## config.mk

```make
export PLATFORM = asap7
export DESIGN_NAME = rv32_d_issue_queue
export DESIGN_NICKNAME = d
export VERILOG_FILES = /design/src/rtl/rv32_d_issue_queue.sv
export SDC_FILE = /design/constraint.sdc
export NUM_CORES = 2
export LEC_CHECK = 0
export BUFFER_PORTS_ARGS = -buffer_cell BUFx2_ASAP7_75t_R
export CAP_MARGIN = 25
export CORE_MARGIN = 3
export CORE_UTILIZATION = 55
export CORNER = WC
export CTS_BUF_LIST = BUFx4_ASAP7_75t_R BUFx8_ASAP7_75t_R
export DETAILED_ROUTE_END_ITERATION = 10
export HOLD_SLACK_MARGIN = 15.0
export PLACE_DENSITY_LB_ADDON = 0.12
export SLEW_MARGIN = 15
export SYNTH_ARGS = -nofsm -noshare
export SYNTH_HDL_FRONTEND = slang
export SYNTH_SLANG_ARGS = --single-unit
```

## constraint.sdc

```tcl
# times in ps, capacitances in fF
create_clock -name clk_i -period 857 [get_ports clk_i]
set_clock_uncertainty 10 [all_clocks]
set_input_delay 171.4 -clock clk_i [delete_from_list [all_inputs] [get_ports clk_i]]
set_output_delay 171.4 -clock clk_i [all_outputs]
set_load 1 [all_outputs]
```

## src/rtl/rv32_d_issue_queue.sv

```systemverilog
// In-order decode-to-execute issue queue with an integer/FP register scoreboard.
// The head issues only when none of its used sources or its destination is still pending a writeback.
module rv32_d_issue_queue #(
  parameter int PAYLOAD_W = 256,
  parameter int DEPTH     = 4,
  parameter int FP_EN     = 1
) (
  input  logic                         clk_i,
  input  logic                         rst_n_i,
  input  logic                         flush_i,
  input  logic                         enq_valid_i,
  output logic                         enq_ready_o,
  input  logic [PAYLOAD_W-1:0]         enq_payload_i,
  input  logic                         enq_wr_i,
  input  logic [4:0]                   enq_rd_i,
  input  logic                         enq_rd_fp_i,
  input  logic [14:0]                  enq_rs_i,
  input  logic [2:0]                   enq_rs_used_i,
  input  logic [2:0]                   enq_rs_fp_i,
  output logic                         deq_valid_o,
  input  logic                         deq_ready_i,
  output logic [PAYLOAD_W-1:0]         deq_payload_o,
  input  logic                         wb_valid_i,
  input  logic [4:0]                   wb_rd_i,
  input  logic                         wb_fp_i,
  output logic [$clog2(DEPTH+1)-1:0]   count_o,
  output logic                         hazard_o
);

  localparam int  PW    = $clog2(DEPTH);
  localparam int  CW    = $clog2(DEPTH+1);
  localparam bit  FP_ON = (FP_EN != 0);

  typedef struct packed {
    logic [PAYLOAD_W-1:0] payload;
    logic                 wr;
    logic [4:0]           rd;
    logic                 rd_fp;
    logic [14:0]          rs;
    logic [2:0]           rs_used;
    logic [2:0]           rs_fp;
  } entry_t;

  entry_t          mem_q [DEPTH];
  entry_t          mem_d [DEPTH];
  logic [PW-1:0]   wptr_q, wptr_d, rptr_q, rptr_d;
  logic [CW-1:0]   count_q, count_d;
  logic [31:0]     busy_int_q, busy_int_d, busy_fp_q, busy_fp_d;

  entry_t          head;
  entry_t          enq_entry;
  logic            empty, blocked, enq_fire, deq_fire, wb_f;

  // A register still counts as pending unless a writeback to the same file and index lands this cycle.
  function automatic logic reg_pending(input logic [4:0]  idx,
                                       input logic        fp,
                                       input logic [31:0] b_int,
                                       input logic [31:0] b_fp,
                                       input logic        wb_v,
                                       input logic [4:0]  wb_idx,
                                       input logic        wb_file);
    logic hit;
    hit = fp ? b_fp[idx] : b_int[idx];
    if (wb_v && (wb_idx == idx) && (wb_file == fp)) hit = 1'b0;
    return hit;
  endfunction

  assign empty       = (count_q == '0);
  assign head        = mem_q[rptr_q];
  assign wb_f        = wb_fp_i & FP_ON;
  assign enq_ready_o = (count_q != CW'(DEPTH));
  assign enq_fire    = enq_valid_i & enq_ready_o;
  assign deq_valid_o = ~empty & ~blocked;
  assign deq_fire    = deq_valid_o & deq_ready_i;
  assign hazard_o    = ~empty & blocked;
  assign count_o     = count_q;
  assign deq_payload_o = empty ? '0 : head.payload;

  assign enq_entry = '{payload: enq_payload_i, wr: enq_wr_i, rd: enq_rd_i, rd_fp: enq_rd_fp_i & FP_ON,
                       rs: enq_rs_i, rs_used: enq_rs_used_i, rs_fp: enq_rs_fp_i & {3{FP_ON}}};

  always_comb begin
    // NOTE: every combinational output gets a default before any branch so no latch is inferred.
    blocked = 1'b0;
    for (int i = 0; i < 3; i++) begin
      if (head.rs_used[i] &&
          reg_pending(head.rs[i*5 +: 5], head.rs_fp[i], busy_int_q, busy_fp_q, wb_valid_i, wb_rd_i, wb_f))
        blocked = 1'b1;
    end
    if (head.wr && reg_pending(head.rd, head.rd_fp, busy_int_q, busy_fp_q, wb_valid_i, wb_rd_i, wb_f))
      blocked = 1'b1;
  end

  always_comb begin
    wptr_d  = wptr_q;
    rptr_d  = rptr_q;
    count_d = count_q;
    mem_d   = mem_q;
    if (flush_i) begin
      wptr_d  = '0;
      rptr_d  = '0;
      count_d = '0;
    end else begin
      if (enq_fire) begin
        mem_d[wptr_q] = enq_entry;
        wptr_d        = wptr_q + PW'(1);
      end
      if (deq_fire) rptr_d = rptr_q + PW'(1);
      case ({enq_fire, deq_fire})
        2'b10:   count_d = count_q + CW'(1);
        2'b01:   count_d = count_q - CW'(1);
        default: count_d = count_q;
      endcase
    end
  end

  // Clear first, then set, so an issue and a writeback to the same register leave it busy.
  // A flush cancels the same-cycle issue, so it must not mark a destination busy either.
  always_comb begin
    busy_int_d = busy_int_q;
    busy_fp_d  = busy_fp_q;
    if (wb_valid_i) begin
      if (wb_f) busy_fp_d[wb_rd_i]  = 1'b0;
      else      busy_int_d[wb_rd_i] = 1'b0;
    end
    if (deq_fire && !flush_i && head.wr) begin
      if (head.rd_fp) busy_fp_d[head.rd]  = 1'b1;
      else            busy_int_d[head.rd] = 1'b1;
    end
    busy_int_d[0] = 1'b0;
    if (!FP_ON) busy_fp_d = '0;
  end

  // NOTE: the storage array is reset as well, because the empty-queue payload and head flags must read 0.
  always_ff @(posedge clk_i or negedge rst_n_i) begin
    if (!rst_n_i) begin
      // NOTE: state uses non-blocking assignments so every flop samples pre-edge values.
      mem_q      <= '{default: '0};
      wptr_q     <= '0;
      rptr_q     <= '0;
      count_q    <= '0;
      busy_int_q <= '0;
      busy_fp_q  <= '0;
    end else begin
      mem_q      <= mem_d;
      wptr_q     <= wptr_d;
      rptr_q     <= rptr_d;
      count_q    <= count_d;
      busy_int_q <= busy_int_d;
      busy_fp_q  <= busy_fp_d;
    end
  end

endmodule

```

==> impl_metrics.ini <==
[finish]
layout_common_cells = AO21x1, DFFASRHQNx1, TIEHIx1
mostFrequentLayoutCell = AO21x1
drive_gt1_share_pct = 30.0
finalNonFillerCells = 9013
nFillCells = 9164
syn_to_final_growth_pct = 16.0
fin_nets = 8817
diodes = 0

[global_routing]
grt_pass1_wl_mm = 36.0
overflow = 0
grt_pass1_vias = 61100
grtUsageTotal_pct = 12.4
grt_max_degree = 99

[floorplanning]
die-height_um = 47.5
fp.dieW_um = 47.5
rows = 152
dieArea_um2 = 2250
ios = 558
initial_core_util_pct = 55.7
core_um2 = 1700

[yosys]
syn-instance-count = 6765
yosysTopAreaCell = DFFASRHQNx1
synth_comb_area_leader = compound AO/OA/AOI/OAI gates
ys_ff_latch = 1206
synthTopCellsByArea = DFFASRHQNx1, AO21x1, NOR2x1
async_flop_share_pct = 100
syn_area_um2 = 946
synth_compound_area_share_pct = 25.6
synth_top_area_share_pct = 48.3
syn-mean-instance-area_um2 = 0.140
ys.flop_type = DFFASRHQNx1
synthXorXnorAreaFrac_pct = 0.407
synthAdderAreaFrac_pct = 0
yosysSeqAreaShare_pct = 48.3
synthDistinctLibCells = 42
synth_warnings = 1
synth_simple_gate_area_share_pct = 18.5

[placed_design]
dp_hpwl_mm = 16.2
io_buffers = 557
routabilityCongestion = 0.638
dp.cells = 8690

[power_and_ir_drop]
finalPower_mw = 5.93
cellPowerDensity_nw_per_um2 = 5400
vdd_drop_max_mv = 2.07
p_leak_nw = 11000

[route]
drt_first_pass_iters = 4
routedWlPerCell_um = 2.73
top_layer = M6
drc = 0
vias = 70100
viasPerCell = 7.77
m2Wirelength_mm = 8.22
drtIter0Drc = 1852
wl_m4_mm = 3.82
ant_nets = 0
wl_mm = 24.6
m3_length_mm = 11.2

[sta]
worst_slack_ps = -203
relSlewSlack_pct = -10.4
holdWs_ps = 37.2
period_needed_ps = 1060
max_slew.worst_pin.slew_ps = 353
setup_violations = 88
finalHoldViolCount = 0
final-max-slew-violation-count = 34
fin_crit_sh_pct = 124
max_freq_ghz = 0.944
rsz0062_at_grt = true

[clock_network]
tritoncts = built
clock-sinks = 1206
clockRootBuffer = BUFx8
cts_buffers = 153
cts_max_level = 4
clock_latency_ps = 161
clk_path_buf_depth = 3
clk_pin_slew_ps = 22

[setup_path]
rr_startpoint = rptr_q[0]
cp.arrival_ps = 878
worst-path-max-fanout = 28
r2r_end = rptr_q[1]
start_kind = flip-flop
critical_path_class = reg -> out
crit_path_end_kind = primary output
ff2ff_path_depth = 16
rrSetupSlack_ps = -12
required_ps = 676

[status]
violations = slew limit, setup timing
status = finished with violations

[min_path]
min_from = enq_payload_i[14]
worst_hold_path_type = in -> reg
whs_path_depth = 2
hold_end = mem_q[610]

[flow_run]
cap_violations = 0
## report_power, final
group	total [mW]	internal [mW]	switching, mW
combinational	2.71	1.45	1.25
clock	1.13	0.665	0.467
sequential	2.09	1.75	0.332
total	5.93	3.87	2.05
## per-layer routing
layer  global-route usage [%]  vias up
M1                          -    24900
M2                       28.5    38900
M3                       23.2     5497
M4                       5.41      753
M5                       4.37       32
M6                     0.0404        0
M7                          0        -
## how the worst max path moves through the flow
stage | from | endpoint | slack, ps | cells after the start
global placement | rptr_q[0] | deq_payload_o[78] | -73 | 9
CTS | rptr_q[0] | deq_valid_o | -210 | 14
floorplan | wb_rd_i[4] | deq_valid_o | 20 | 10
global route | rptr_q[0] | deq_valid_o | -229 | 14
detailed placement | rptr_q[0] | deq_payload_o[78] | -86 | 9
finish | rptr_q[0] | deq_valid_o | -203 | 14
## cell usage after synthesis, drive strengths merged, types with 23 or more instances
| library cell | instances |
|---|---|
| AO21 | 1269 |
| DFFASRHQN | 1206 |
| NOR2 | 868 |
| INV | 608 |
| NAND2 | 582 |
| OA211 | 579 |
| BUF | 565 |
| OA21 | 334 |
| AND2 | 326 |
| AND3 | 72 |
| OR3 | 62 |
| AOI21 | 59 |
| AOI211 | 43 |
| OAI21 | 36 |
| XNOR2 | 24 |
| AND4 | 23 |
## cells by family after synthesis
group | after synthesis
buffers and inverters | 1173
AOI/OAI and AO/OA | 2382
and+or+nand+nor | 1979
other | 1
DFF | 1206
xor gates and xnor gates | 24
## metrics by stage
stage               utilization (%)  instance area (um2)  setup WS [ps]  setup TNS, ps
global route                   64.6                 1100           -229          -1725
CTS                            64.0                 1090           -210          -2223
detailed placement             61.3                 1040          -85.5          -3513
global placement               61.3                 1040          -73.4          -3041
floorplan                         -                  999           20.4              0
finish                         64.6                 1100           -203          -2130
## repair_timing
| item | 4_1_cts | 5_1_grt |
|---|---|---|
| gates resized for setup | 114 | 84 |
| endpoints found under the hold margin | 12 | 0 |
| setup buffers | 9 | 6 |
| endpoints found under the setup margin | 261 | 255 |
| hold buffers | 1 | 0 |
| cloned | 11 | 26 |
| pin swaps | 0 | 26 |
## critical path, cell delays in order, from the launching register on
cell,delay [ps]
DFFASRHQNx1,98
BUFx6f,44
BUFx10,49
AND2x2,47
AO211x2,47
BUFx6f,39
AND3x1,31
OR4x1,59
AND4x1,30
AO22x1,38
OA33x2,56
OA21x2,44
AND3x4,54
AND2x2,35
BUFx2,31
## registers in the layout (all words and copies together) (netlist names)
register,cells
mem_q,1136
busy_fp_q,32
busy_int_q,31
count_o,3
rptr_q,2
wptr_q,2
## cell type report
type / instances / area [um2] / share of cell area, %
Tie cell: 1206 / 52.8 / 4.81
Clock inverter: 22 / 1.47 / 0.134
Sequential cell: 1206 / 457 / 41.6
Multi-Input combinational cell: 4386 / 423 / 38.5
Tap cell: 381 / 11.1 / 1.01
Inverter: 608 / 26.7 / 2.43
Timing Repair Buffer: 960 / 87.7 / 7.99
Clock buffer: 244 / 38.2 / 3.48
Note: power is estimated with default switching activity, not from simulation.
